<file path="config.mk">
export PLATFORM = asap7
export DESIGN_NAME = pc_sequencer_flat
export DESIGN_NICKNAME = d
export VERILOG_FILES = /design/src/rtl/pc_sequencer_if.sv /design/src/rtl/pc_sequencer.sv /design/src/flat_wrapper.sv
export SDC_FILE = /design/constraint.sdc
export NUM_CORES = 1
export LEC_CHECK = 0
export CAP_MARGIN = 30
export CORE_UTILIZATION = 38
export CORNER = TC
export CTS_CLUSTER_DIAMETER = 10
export DETAILED_ROUTE_END_ITERATION = 6
export DONT_BUFFER_PORTS = 1
export PLACE_DENSITY = 0.54
export SLEW_MARGIN = 20
export SYNTH_ARGS = -nofsm -noshare
export SYNTH_HDL_FRONTEND = slang
export SYNTH_SLANG_ARGS = --single-unit
</file>
<file path="constraint.sdc">
# times in ps, capacitances in fF
create_clock -name clk -period 1530 [get_ports clk]
set_clock_uncertainty 5 [all_clocks]
set_input_delay 153 -clock clk [delete_from_list [all_inputs] [get_ports clk]]
set_output_delay 153 -clock clk [all_outputs]
set_load 1 [all_outputs]
</file>
<file path="src/rtl/pc_sequencer_if.sv">
// Bundle of the control, operand and status signals between the decode/branch logic and the
// program-counter stage. The master side drives instruction control and operands. The slave
// side (the sequencer) returns the PC, its status flags and the perf counters.
interface pc_sequencer_if #(
    parameter int CNT_W = 32
);
    logic             take_branch;
    logic             jump;
    logic             jalr;
    logic             halt_req;
    logic             stall;
    logic [31:0]      imm;
    logic [31:0]      rs1_data;
    logic [31:0]      pc;
    logic [31:0]      pc_plus4;
    logic             instr_valid;
    logic             halted;
    logic             misaligned;
    logic [CNT_W-1:0] retired_cnt;
    logic [CNT_W-1:0] taken_cnt;

    modport master (
        output take_branch, jump, jalr, halt_req, stall, imm, rs1_data,
        input  pc, pc_plus4, instr_valid, halted, misaligned, retired_cnt, taken_cnt
    );

    modport slave (
        input  take_branch, jump, jalr, halt_req, stall, imm, rs1_data,
        output pc, pc_plus4, instr_valid, halted, misaligned, retired_cnt, taken_cnt
    );
endinterface

</file>
<file path="src/rtl/pc_sequencer.sv">
// Program-counter stage.
// - Holds the architectural PC and picks the next PC: sequential, branch, JAL or JALR.
// - A taken target with bits[1:0] != 0 freezes the PC, sets the sticky misaligned flag and halts.
// - Counts retired instructions and taken control transfers.
module pc_sequencer #(
    parameter logic [31:0] RESET_PC = 32'h0000_0000,
    parameter int          CNT_W    = 32
) (
    input  logic           clk,
    input  logic           rst,
    pc_sequencer_if.slave  bus
);
    typedef enum logic [1:0] {
        BOOT = 2'd0,
        RUN  = 2'd1,
        HALT = 2'd2
    } state_t;

    localparam logic [CNT_W-1:0] CNT_ONE = CNT_W'(1);

    state_t           state_q, state_d;
    logic [31:0]      pc_q, pc_d;
    logic             misaligned_q, misaligned_d;
    logic [CNT_W-1:0] retired_cnt_q, retired_cnt_d;
    logic [CNT_W-1:0] taken_cnt_q, taken_cnt_d;
    logic             instr_valid_q;
    logic             halted_q;

    logic [31:0]      br_tgt;
    logic [31:0]      jalr_tgt;
    logic [31:0]      sel_tgt;
    logic             xfer;

    // Target arithmetic. JALR has precedence over JAL and conditional branches.
    always_comb begin
        br_tgt   = pc_q + bus.imm;
        jalr_tgt = (bus.rs1_data + bus.imm) & ~32'h1;
        sel_tgt  = bus.jalr ? jalr_tgt : br_tgt;
        xfer     = bus.jalr | bus.jump | bus.take_branch;
    end

    // Next-state, next-PC and counter selection. Only an unstalled RUN cycle changes anything.
    always_comb begin
        state_d       = state_q;
        pc_d          = pc_q;
        misaligned_d  = misaligned_q;
        retired_cnt_d = retired_cnt_q;
        taken_cnt_d   = taken_cnt_q;
        case (state_q)
            BOOT: state_d = RUN;
            RUN: begin
                if (!bus.stall) begin
                    // The halting or faulting instruction still retires.
                    retired_cnt_d = retired_cnt_q + CNT_ONE;
                    if (bus.halt_req) begin
                        state_d = HALT;
                    end else if (xfer) begin
                        if (sel_tgt[1:0] != 2'b00) begin
                            misaligned_d = 1'b1;
                            state_d      = HALT;
                        end else begin
                            pc_d        = sel_tgt;
                            taken_cnt_d = taken_cnt_q + CNT_ONE;
                        end
                    end else begin
                        pc_d = pc_q + 32'd4;
                    end
                end
            end
            default: state_d = HALT;
        endcase
    end

    // State register and registered status outputs. Reset overrides every other input.
    always_ff @(posedge clk) begin
        if (rst) begin
            state_q       <= BOOT;
            pc_q          <= RESET_PC;
            misaligned_q  <= 1'b0;
            retired_cnt_q <= '0;
            taken_cnt_q   <= '0;
            instr_valid_q <= 1'b0;
            halted_q      <= 1'b0;
        end else begin
            state_q       <= state_d;
            pc_q          <= pc_d;
            misaligned_q  <= misaligned_d;
            retired_cnt_q <= retired_cnt_d;
            taken_cnt_q   <= taken_cnt_d;
            instr_valid_q <= (state_d == RUN);
            halted_q      <= (state_d == HALT);
        end
    end

    assign bus.pc          = pc_q;
    assign bus.pc_plus4    = pc_q + 32'd4;
    assign bus.instr_valid = instr_valid_q;
    assign bus.halted      = halted_q;
    assign bus.misaligned  = misaligned_q;
    assign bus.retired_cnt = retired_cnt_q;
    assign bus.taken_cnt   = taken_cnt_q;
endmodule

</file>
<file path="src/flat_wrapper.sv">
// flat-port wrapper written by rule: the top's interface ports become plain ports
module pc_sequencer_flat 
#(
    parameter logic [31:0] RESET_PC = 32'h0000_0000,
    parameter int          CNT_W    = 32
)
  (clk, rst, bus_take_branch, bus_jump, bus_jalr, bus_halt_req, bus_stall, bus_imm, bus_rs1_data, bus_pc, bus_pc_plus4, bus_instr_valid, bus_halted, bus_misaligned, bus_retired_cnt, bus_taken_cnt);
  pc_sequencer_if #(.CNT_W(CNT_W)) bus_i ();
  input  logic clk;
  input  logic rst;
  input wire logic [$bits(bus_i.take_branch)-1:0] bus_take_branch;
  input wire logic [$bits(bus_i.jump)-1:0] bus_jump;
  input wire logic [$bits(bus_i.jalr)-1:0] bus_jalr;
  input wire logic [$bits(bus_i.halt_req)-1:0] bus_halt_req;
  input wire logic [$bits(bus_i.stall)-1:0] bus_stall;
  input wire logic [$bits(bus_i.imm)-1:0] bus_imm;
  input wire logic [$bits(bus_i.rs1_data)-1:0] bus_rs1_data;
  output wire logic [$bits(bus_i.pc)-1:0] bus_pc;
  output wire logic [$bits(bus_i.pc_plus4)-1:0] bus_pc_plus4;
  output wire logic [$bits(bus_i.instr_valid)-1:0] bus_instr_valid;
  output wire logic [$bits(bus_i.halted)-1:0] bus_halted;
  output wire logic [$bits(bus_i.misaligned)-1:0] bus_misaligned;
  output wire logic [$bits(bus_i.retired_cnt)-1:0] bus_retired_cnt;
  output wire logic [$bits(bus_i.taken_cnt)-1:0] bus_taken_cnt;
  assign bus_i.take_branch = bus_take_branch;
  assign bus_i.jump = bus_jump;
  assign bus_i.jalr = bus_jalr;
  assign bus_i.halt_req = bus_halt_req;
  assign bus_i.stall = bus_stall;
  assign bus_i.imm = bus_imm;
  assign bus_i.rs1_data = bus_rs1_data;
  assign bus_pc = bus_i.pc;
  assign bus_pc_plus4 = bus_i.pc_plus4;
  assign bus_instr_valid = bus_i.instr_valid;
  assign bus_halted = bus_i.halted;
  assign bus_misaligned = bus_i.misaligned;
  assign bus_retired_cnt = bus_i.retired_cnt;
  assign bus_taken_cnt = bus_i.taken_cnt;
  pc_sequencer #(.RESET_PC(RESET_PC), .CNT_W(CNT_W)) u_core (.clk(clk), .rst(rst), .bus(bus_i));
endmodule
</file>
==> results.py, run 1 <==
metrics = {
    "critical_path": {
        "slowest_stage": "OR4x1",
        "worst_r2r_path_depth": 12,
        "critical-path-max-stage-delay_ps": 111,
        "critical_path.max_fanout": 32,
        "timing.reg2reg.setup_slack_ps": 864,
        "worst_ep_required_ps": 1581,
        "crit_path_end_kind": "register",
        "criticalPathCategory": "in -> reg",
        "cp_cell_sequence": "INVx1 -> BUFx3 -> AND2x2 -> OR4x1 -> OR5x1 -> OR4x1 -> OR5x1 -> OR3x1 -> OR3x1 -> XNOR2x2 -> AND2x2",
        "setup.worst_path.start_class": "input port",
        "data_arrival_time_of_the_critical_path_ps": 801,
    },
    "yosys": {
        "synth-compound-area-share_pct": 22.7,
        "synth-seq-cells": 99,
        "post_synth_num_cell_types": 40,
        "post_synth_and_or_nand_nor_area_fraction_pct": 28.6,
        "async_flop_share_pct": 0,
        "synthesized_netlist_cell_count": 1277,
        "yosysSeqAreaShare_pct": 19.1,
        "postSynthNetCount": 1350,
        "postSynth.topFlopCell": "DFFHQNx1",
        "synth.cell_area_um2": 151,
        "synth.avg_cell_area_um2": 0.119,
        "fraction_of_synthesized_cell_area_in_xor_and_xnor_cells_pct": 18.3,
        "synth-adder-area-share_pct": 4.26,
        "synth_comb_area_leader": "simple AND/OR/NAND/NOR gates",
        "synth_warnings": 1,
    },
    "clock_tree": {
        "numCtsBuffers": 9,
        "ctsLongestPathBuffers": 2,
        "postCtsResizedCells": 0,
        "number_of_levels_in_the_clock_h_tree": 3,
        "cts.clk_slew.worst_paths_ps": 38,
        "worst_skew_pair.late_latency_ps": 71,
        "tritoncts": "done",
        "clk_root_buffer_cell": "BUFx4",
        "number_of_buffers_inserted_to_repair_setup_after_cts": 0,
        "numClockSinks": 99,
        "holdBufCountCts": 0,
    },
    "sta": {
        "min_period_over_period_pct": 49.0,
        "grt_setup_unrepaired": "false",
        "max_slew_margin_pct": 39.3,
        "finalCriticalPeriod_ps": 749,
        "finalSetupViolCount": 0,
        "max_freq_ghz": 1.33,
        "timing.final.hold_violations": 0,
        "finalWorstSetupSlack_ps": 781,
        "worst_slew_pin_slew_ps": 194,
        "setup-tns-final_ps": 0,
        "maxSlewViolCount": 0,
    },
    "min_path": {
        "hold_path.class": "reg -> reg",
        "hold_depth": 2,
    },
    "place": {
        "pre_cts_ws_ps": 713,
        "port-buffer-count": 0,
        "detailedPlacementHpwl_um": 3170,
        "place.gp.congestion": 0.589,
        "placed_cells_incl_taps": 1355,
        "placed_area_um2": 151,
    },
    "finish": {
        "final_layout_size_suffix_gt1_share_pct": 43.2,
        "antenna-diode-count": 0,
        "instances_no_fill": 1373,
        "final_nets": 1295,
        "area.growth.synth_to_final_pct": 1.94,
        "stdcell_area_um2": 154,
        "num-fill-cells": 2046,
        "final_core_util_pct": 39.3,
    },
    "grt": {
        "grt_pass1_vias": 9958,
        "grt_remaining_overflow": 0,
        "grt_use_total_pct": 9.64,
        "pin_count_of_the_biggest_net_entering_global_routing": 79,
        "grt_pass1_wl_um": 5800,
    },
    "floorplanning": {
        "die_width_um": 22.0,
        "top_level_ports": 202,
        "dieHeight_um": 22.0,
        "die_area_um2": 482,
        "fp.coreArea_um2": 393,
        "row_count": 73,
        "initial_utilization_pct": 38.5,
    },
    "drt": {
        "detail_route.first_pass.iterations": 4,
        "route.detailed.drc": 0,
        "ant_nets": 0,
        "finalWirelength_um": 3980,
        "route.detailed.vias_per_inst": 8.18,
        "drt-wirelength-per-cell_um": 2.90,
        "dr_total_vias": 11200,
        "drt-initial-drc-count": 278,
    },
    "flow_run": {
        "max_cap_viol_count": 0,
    },
    "pwr": {
        "static-leakage-power_nw": 143,
        "pwr_density_cell_mw_per_mm2": 1250,
        "vdd.ir_drop.worst_v": 0.000739,
    },
    "status": {
        "outcome": "finished, final reports clean",
    },
}
[synth_stat cells (4+ instances only)]
master      n  area share (%)
OR2x2      49             2.8
AO221x1    15             1.4
OA31x2     10             1.4
XNOR2x2   119              13
AO32x1      9            0.69
MAJx2      46             4.0
AOI211x1    8            0.92
NAND2x1    50             2.9
AO31x2      6            0.92
AND2x2    138             8.0
AO22x1     17             1.5
AND3x1     80             4.6
OR4x1      16             1.1
DFFHQNx1   99              19
AO21x1     84             4.9
OR3x1      68             3.9
OR5x1      14             1.1
INVx1     121             3.5
BUFx2      71             3.4
NOR2x1     28             1.6
OAI21x1    29             2.2
OA211x2    33             2.5
XOR2x2     52             5.5
AND5x1      7            0.54
OA21x2     41             2.8
AO211x2     4            0.62
AOI21x1    18             1.4
AND4x1     20             1.3
[sequential cells by signal, summed over array words and instances, names as in the netlist]
register                flops
u_core.bus.taken_cnt       32
u_core.state_q              1
u_core.bus.misaligned       1
u_core.bus.pc              32
u_core.bus.retired_cnt     32
u_core.bus.halted           1
[metrics by stage]
step	hold WS (ps)	power, mW
4_1_cts	61.2	0.194
3_5_place_dp	62.4	0.143
5_1_grt	63.3	0.199
3_3_place_gp	61.7	0.143
6_report	60.9	0.193
2_1_floorplan	59.8	0.142
[logic make-up after synthesis]
family,count (synthesis)
AOI/OAI and AO/OA,287
xor gates and xnor gates,173
adders and majority gates,48
buffers and inverters,193
DFF,99
and+or+nand+nor,477
[cells in the final DEF, fill, tap and decap left out, types with 3 or more instances in the layout]
cell        n
DFFHQNx1   99
INVx1     120
OA21x2     41
BUFx4       9
OR4x1      16
AND3x1     80
OR2x2      49
NAND2x1    50
AO211x2     4
XOR2x2     52
OAI21x1    29
NOR2x1     28
OA31x2     10
OR3x1      68
AOI21x1    18
AO22x1     17
AO32x1      9
AND4x1     20
NOR3x1      3
AND2x2    138
AO21x1     84
MAJx2      46
AOI211x1    8
BUFx3       3
OA211x2    33
OA222x2     3
OR5x1      14
AND5x1      7
NAND3x1     3
AO221x1    15
OA22x2      3
AO31x2      6
XNOR2x2   119
[worst max-delay path, delay by kind of cell]
family	cells	cell delay [ps]
buf+inv	2	91
simple gates	8	495
xor+xnor	1	30
[power by group]
part | switching (mW) | internal (mW) | total [mW]
logic | 0.0276 | 0.0337 | 0.0614
registers | 0.00158 | 0.0774 | 0.0790
clock network | 0.0323 | 0.0204 | 0.0527
total | 0.0615 | 0.131 | 0.193
[metal layers]
metal	part of all wire (%)	vias to the layer above	wire length, um	GRT usage (%)
M1	-	4299	-	-
M2	40	6171	1610	22.2
M3	46	623	1810	18.7
M4	11	135	425	3.94
M5	3.5	0	138	2.04
M6	0	0	0	0
M7	0	-	0	0
[path summary, 6_finish.rpt]
path / from / endpoint
setup / recovery: bus_jalr / u_core.bus.taken_cnt[31]
hold / removal: u_core.bus.misaligned / u_core.bus.misaligned
setup reg to reg: u_core.bus.pc[0] / u_core.bus.taken_cnt[31]
hold reg to reg: u_core.bus.misaligned / u_core.bus.misaligned
[area by class of cell]
class	count	area (um2)	area share [%]
inverters	122	5.37	3.48
flip-flops and latches	99	28.9	18.7
multi-input cells	985	112	72.6
repair buffers	5	0.904	0.586
clock buffers	10	1.36	0.879
well taps	146	4.26	2.76
clock inverters	6	1.57	1.02
(Power assumes the default switching activity.)
==> run 2, diff against run 1 <==
- PLACE_DENSITY: 0.54 -> 0.56
- clock period: 1530 -> 600 ps (I/O delays scaled with it)
==> run 2 against run 1 <==
Against the previous run: clock power is 120% higher; register-to-register slack worse by 820 ps; critical endpoint is now bus_pc_plus4[31]; highest routed layer unchanged; power is 140% higher; global-route usage hardly changed; non-clock buffer count is 10 higher; core utilization is 0.20 points lower.
==> results.py, run 2 (synthesis gave the netlist of run 1 again) <==
metrics = {
    "floorplanning": {
        "row_count": 73,
        "dieHeight_um": 22.0,
        "die_width_um": 22.0,
        "fp.coreArea_um2": 393,
        "die_area_um2": 482,
        "initial_utilization_pct": 38.5,
        "top_level_ports": 202,
    },
    "drt": {
        "ant_nets": 0,
        "finalWirelength_um": 4010,
        "drt-wirelength-per-cell_um": 2.90,
        "dr_total_vias": 11400,
        "detail_route.first_pass.iterations": 4,
        "route.detailed.drc": 0,
        "route.detailed.vias_per_inst": 8.23,
        "drt-initial-drc-count": 250,
    },
    "finish": {
        "stdcell_area_um2": 154,
        "final_nets": 1305,
        "layout_common_cells": "AND2x2 (138), INVx1 (120), XNOR2x2 (119)",
        "final_layout_size_suffix_gt1_share_pct": 43.6,
        "area.growth.synth_to_final_pct": 1.43,
        "multi_input_comb_area_um2": 112,
        "ff_latch_area_um2": 28.9,
        "instances_no_fill": 1382,
        "num-fill-cells": 1965,
        "antenna-diode-count": 0,
        "layout.cells.most_common": "AND2x2",
    },
    "place": {
        "placed_area_um2": 151,
        "pre_cts_ws_ps": 43.7,
        "port-buffer-count": 0,
        "place.gp.congestion": 0.584,
        "placed_cells_incl_taps": 1363,
        "detailedPlacementHpwl_um": 3180,
    },
    "sta": {
        "finalCriticalPeriod_ps": 573,
        "setup-tns-final_ps": 0,
        "finalSetupViolCount": 0,
        "min_period_over_period_pct": 95.5,
        "max_slew_margin_pct": 43.7,
        "worst_slew_pin_slew_ps": 180,
        "max_freq_ghz": 1.74,
        "finalWorstSetupSlack_ps": 26.8,
        "grt_setup_unrepaired": "false",
        "timing.final.hold_violations": 0,
        "maxSlewViolCount": 0,
    },
    "clock_tree": {
        "postCtsResizedCells": 0,
        "cts.clk_slew.worst_paths_ps": 32,
        "numCtsBuffers": 9,
        "worst_skew_pair.late_latency_ps": 71,
        "ctsLongestPathBuffers": 2,
        "numClockSinks": 99,
        "tritoncts": "done",
        "holdBufCountCts": 2,
        "clk_root_buffer_cell": "BUFx4",
        "number_of_levels_in_the_clock_h_tree": 3,
        "number_of_buffers_inserted_to_repair_setup_after_cts": 0,
    },
    "critical_path": {
        "crit_path_end_kind": "primary output",
        "data_arrival_time_of_the_critical_path_ps": 508,
        "critical_path.max_fanout": 7,
        "criticalPathCategory": "reg -> out",
        "worst_ep_required_ps": 535,
        "setup.worst_path.start_class": "register",
    },
    "pwr": {
        "static-leakage-power_nw": 143,
        "combPwrFrac_pct": 33.2,
        "internal-power_mw": 0.319,
        "pwr-share-clk_pct": 24.1,
        "switching_power_share_of_the_total_pct": 32.4,
        "power_switching_mw": 0.153,
        "vdd.ir_drop.worst_v": 0.00106,
        "pwr_density_cell_mw_per_mm2": 3080,
        "seq_power_share_pct": 42.7,
        "total_power_mw": 0.472,
    },
    "grt": {
        "grt_use_total_pct": 9.67,
        "grt_pass1_vias": 9859,
        "pin_count_of_the_biggest_net_entering_global_routing": 50,
        "grt_pass1_wl_um": 5810,
        "grt_remaining_overflow": 0,
    },
    "min_path": {
        "hold_path.class": "in -> reg",
    },
    "status": {
        "outcome": "finished, final reports clean",
    },
    "flow_run": {
        "max_cap_viol_count": 0,
    },
}
run 2: cell types whose count changed in the layout (fill, tap and decap cells not counted):
| cell | before | now |
|---|---|---|
| INVx3 | 1 | 0 |
| CKINVDCx9p33 | 1 | 0 |
| BUFx24 | 1 | 0 |
| BUFx2 | 0 | 4 |
| CKINVDCx6p67 | 1 | 0 |
| CKINVDCx5p33 | 2 | 1 |
| BUFx4f | 0 | 1 |
| BUFx3 | 3 | 11 |
| BUFx16f | 2 | 0 |
| INVx6 | 0 | 3 |
run 2: metrics by stage:
stage / util [%] / hold slack, ps
global placement: 38.6 / 59.7
detailed placement: 38.6 / 60.2
finish: 39.1 / 7.79
floorplan: - / 59.8
global route: 39.1 / 1.30
CTS: 39.1 / 0.845
run 2: power by group through the flow:
stage	combinational, mW	clock, mW	sequential [mW]
floorplan	0.152	0	0.209
global placement	0.156	0	0.210
detailed placement	0.156	0	0.210
CTS	0.157	0.117	0.201
global route	0.164	0.122	0.202
finish	0.157	0.114	0.201
run 2: critical path: stages, from the launching register on:
cell,delay (ps)
DFFHQNx1,81
OR4x1,63
OR4x1,50
OR5x1,70
OR5x1,70
OR3x1,46
NOR2x1,16
XNOR2x2,39
run 2: worst paths after layout:
kind | from | to | slack, ps | cells past startpoint
worst min-delay path | bus_imm[24] | u_core.bus.pc[24] | 8 | 2
worst max register to register | u_core.bus.pc[0] | u_core.bus.taken_cnt[31] | 45 | 12
worst min register to register | u_core.bus.taken_cnt[27] | u_core.bus.taken_cnt[28] | 60 | 2
worst max-delay path | u_core.bus.pc[3] | bus_pc_plus4[31] | 27 | 7
run 2: metal layers:
metal | global-route usage [%] | vias up | share of wire [%] | routed length [um]
M7 | 0 | - | 0 | 0
M6 | 0 | 0 | 0 | 0
M5 | 2.10 | 0 | 3.3 | 134
M4 | 4.18 | 153 | 11 | 437
M3 | 18.3 | 688 | 45 | 1810
M2 | 22.6 | 6222 | 41 | 1630
M1 | - | 4316 | - | -
run 2: final cells by class:
| cell class | count | share of cell area [%] |
|---|---|---|
| multi-input cells | 985 | 72.9 |
| flip-flops and latches | 99 | 18.8 |
| inverters | 122 | 3.49 |
| well taps | 146 | 2.77 |
| repair buffers | 15 | 0.817 |
| clock buffers | 10 | 0.674 |
| clock inverters | 5 | 0.503 |
==> run 3, diff against run 2 <==
- ABC_AREA: not set -> 1
- CTS_CLUSTER_SIZE: not set -> 12
==> run 3 against run 2 <==
Against the previous run: synthesized cell count grew 42%; critical path depth up 5; power grew 15%; area after synthesis up 31%; global-route usage increased by 0.57 points; critical path type is now reg -> reg; largest cell class unchanged.
==> results.py, run 3 <==
metrics = {
    "status": {
        "outcome": "finished, final reports clean",
    },
    "flow_run": {
        "max_cap_viol_count": 0,
    },
    "yosys": {
        "synthesized_netlist_cell_count": 1807,
        "postSynthNetCount": 1880,
        "synth_warnings": 1,
        "async_flop_share_pct": 0,
        "postSynth.topFlopCell": "DFFHQNx1",
        "synth.avg_cell_area_um2": 0.110,
        "synth-seq-cells": 99,
        "synth.cell_area_um2": 199,
        "yosysTopAreaCellShare_pct": 14.6,
        "yosysSeqAreaShare_pct": 14.5,
        "synth_top_cells_by_area": "AOI21x1 (15%), DFFHQNx1 (15%), NAND2x1 (11%)",
        "post_synth_num_cell_types": 45,
        "synthDominantAreaCellType": "AOI21x1",
        "synthMostInstantiatedCell": "AOI21x1",
        "synth_common_cells": "AOI21x1 (249), NAND2x1 (241), INVx1 (232)",
    },
    "drt": {
        "finalWirelength_um": 5280,
        "ant_nets": 0,
        "detail_route.first_pass.iterations": 3,
        "drt-wirelength-per-cell_um": 2.73,
        "drt-initial-drc-count": 154,
        "dr_total_vias": 14900,
        "route.detailed.vias_per_inst": 7.73,
        "route.detailed.drc": 0,
    },
    "floorplanning": {
        "row_count": 84,
        "die_area_um2": 619,
        "die_width_um": 24.9,
        "top_level_ports": 202,
        "fp.coreArea_um2": 518,
        "initial_utilization_pct": 38.4,
        "dieHeight_um": 24.9,
    },
    "sta": {
        "finalCriticalPeriod_ps": 529,
        "finalSetupViolCount": 0,
        "min_period_over_period_pct": 88.2,
        "max_freq_ghz": 1.89,
        "worst_slew_pin_slew_ps": 196,
        "setup-tns-final_ps": 0,
        "hold-worst-slack_ps": 25.6,
        "timing.final.hold_violations": 0,
        "maxSlewViolCount": 0,
        "grt_setup_unrepaired": "false",
        "max_slew_margin_pct": 38.8,
    },
    "pwr": {
        "static-leakage-power_nw": 164,
        "pwr_density_cell_mw_per_mm2": 2700,
        "vdd.ir_drop.worst_v": 0.00138,
    },
    "critical_path": {
        "worst_ep_required_ps": 643,
        "data_arrival_time_of_the_critical_path_ps": 572,
        "criticalPathCategory": "reg -> reg",
        "timing.reg2reg.setup_slack_ps": 71,
        "critical_path.max_fanout": 21,
        "setup.worst_path.start_class": "register",
        "crit_path_end_kind": "register",
    },
    "finish": {
        "num-fill-cells": 2714,
        "layout.cells.most_common": "AOI21x1",
        "antenna-diode-count": 0,
        "final_nets": 1833,
        "ff_latch_area_um2": 28.9,
        "area.growth.synth_to_final_pct": 0.931,
        "final_layout_size_suffix_gt1_share_pct": 18.2,
        "multi_input_comb_area_um2": 151,
        "layout_common_cells": "AOI21x1 (249), NAND2x1 (241), INVx1 (231), NOR2x1 (231), OAI21x1 (164)",
    },
    "grt": {
        "pin_count_of_the_biggest_net_entering_global_routing": 49,
        "grt_pass1_wl_um": 7810,
        "grt_remaining_overflow": 0,
        "grt_use_total_pct": 10.2,
        "grt_pass1_vias": 13400,
    },
    "min_path": {
        "hold_path.class": "in -> reg",
    },
    "clock_tree": {
        "numClockSinks": 99,
        "cts.clk_slew.worst_paths_ps": 21,
        "number_of_buffers_inserted_to_repair_setup_after_cts": 0,
        "number_of_levels_in_the_clock_h_tree": 3,
        "tritoncts": "done",
        "ctsLongestPathBuffers": 2,
        "holdBufCountCts": 3,
        "numCtsBuffers": 9,
        "worst_skew_pair.late_latency_ps": 61,
        "clk_root_buffer_cell": "BUFx8",
    },
    "place": {
        "port-buffer-count": 0,
        "detailedPlacementHpwl_um": 4430,
        "place.gp.congestion": 0.596,
    },
}
==> run 3: critical path, cell delays in order, from the launching register on <==
cell and delay [ps]:
DFFHQNx1 58, INVx1 29, NAND2x1 25, INVx1 19, FAx1 80, NAND3x1 30
NAND2x1 24, NAND2x2 35, NOR2x2 56, INVx2 72, OR4x1 39, OAI21x1 13
AOI21x1 18
==> run 3: power breakdown <==
part	total (mW)	internal (mW)	switching (mW)	leakage, nW
sequential	0.200	0.197	0.00232	21.7
clock	0.151	0.0679	0.0832	3.40
combinational	0.191	0.0700	0.121	139
==> run 3: area by class of cell <==
class,instances,area share [%]
clock buffer,11,0.944
sequential,99,14.4
clock inverter,5,0.516
multi-input combinational,1382,75.5
timing repair buffer,7,0.334
tap,168,2.44
inverter,261,5.91
==> run 3: kinds of logic after synthesis <==
kind of cell / count (synthesis) / share of synthesized area (%)
AO/OA/AOI/OAI: 547 / 31.5
XOR/XNOR: 141 / 11.4
flip-flops: 99 / 14.5
AND/OR/NAND/NOR: 692 / 33.1
adder cells (fa/ha/maj): 2 / 0.205
buffers and inverters: 326 / 9.31
==> run 3: worst paths after layout <==
check	from	depth (start not counted)	to
hold / removal	rst	3	u_core.bus.retired_cnt[11]
setup reg to reg	u_core.bus.pc[0]	12	u_core.bus.taken_cnt[24]
setup / recovery	u_core.bus.pc[0]	12	u_core.bus.taken_cnt[24]
hold reg to reg	u_core.bus.taken_cnt[24]	1	u_core.bus.taken_cnt[24]
==> run 3: stage by stage <==
stage / instance area (um2) / util, % / total power, mW / instances / worst slack, ps
detailed placement: 197 / 38.1 / 0.395 / 1914 / 72.9
CTS: 201 / 38.7 / 0.545 / 1933 / 76.1
floorplan: 199 / - / 0.391 / 1807 / 192
global route: 201 / 38.7 / 0.560 / 1933 / 43.5
finish: 201 / 38.7 / 0.542 / 1933 / 71.0
global placement: 197 / 38.1 / 0.395 / 1914 / 86.3
==> run 3: layer usage <==
layer / vias to the layer above / routed length, um / global-route usage, %
M1: 5749 / - / -
M2: 8227 / 2130 / 24.2
M3: 827 / 2390 / 19.5
M4: 139 / 613 / 4.59
M5: 2 / 147 / 1.71
M6: 0 / 0 / 0
M7: - / 0 / 0
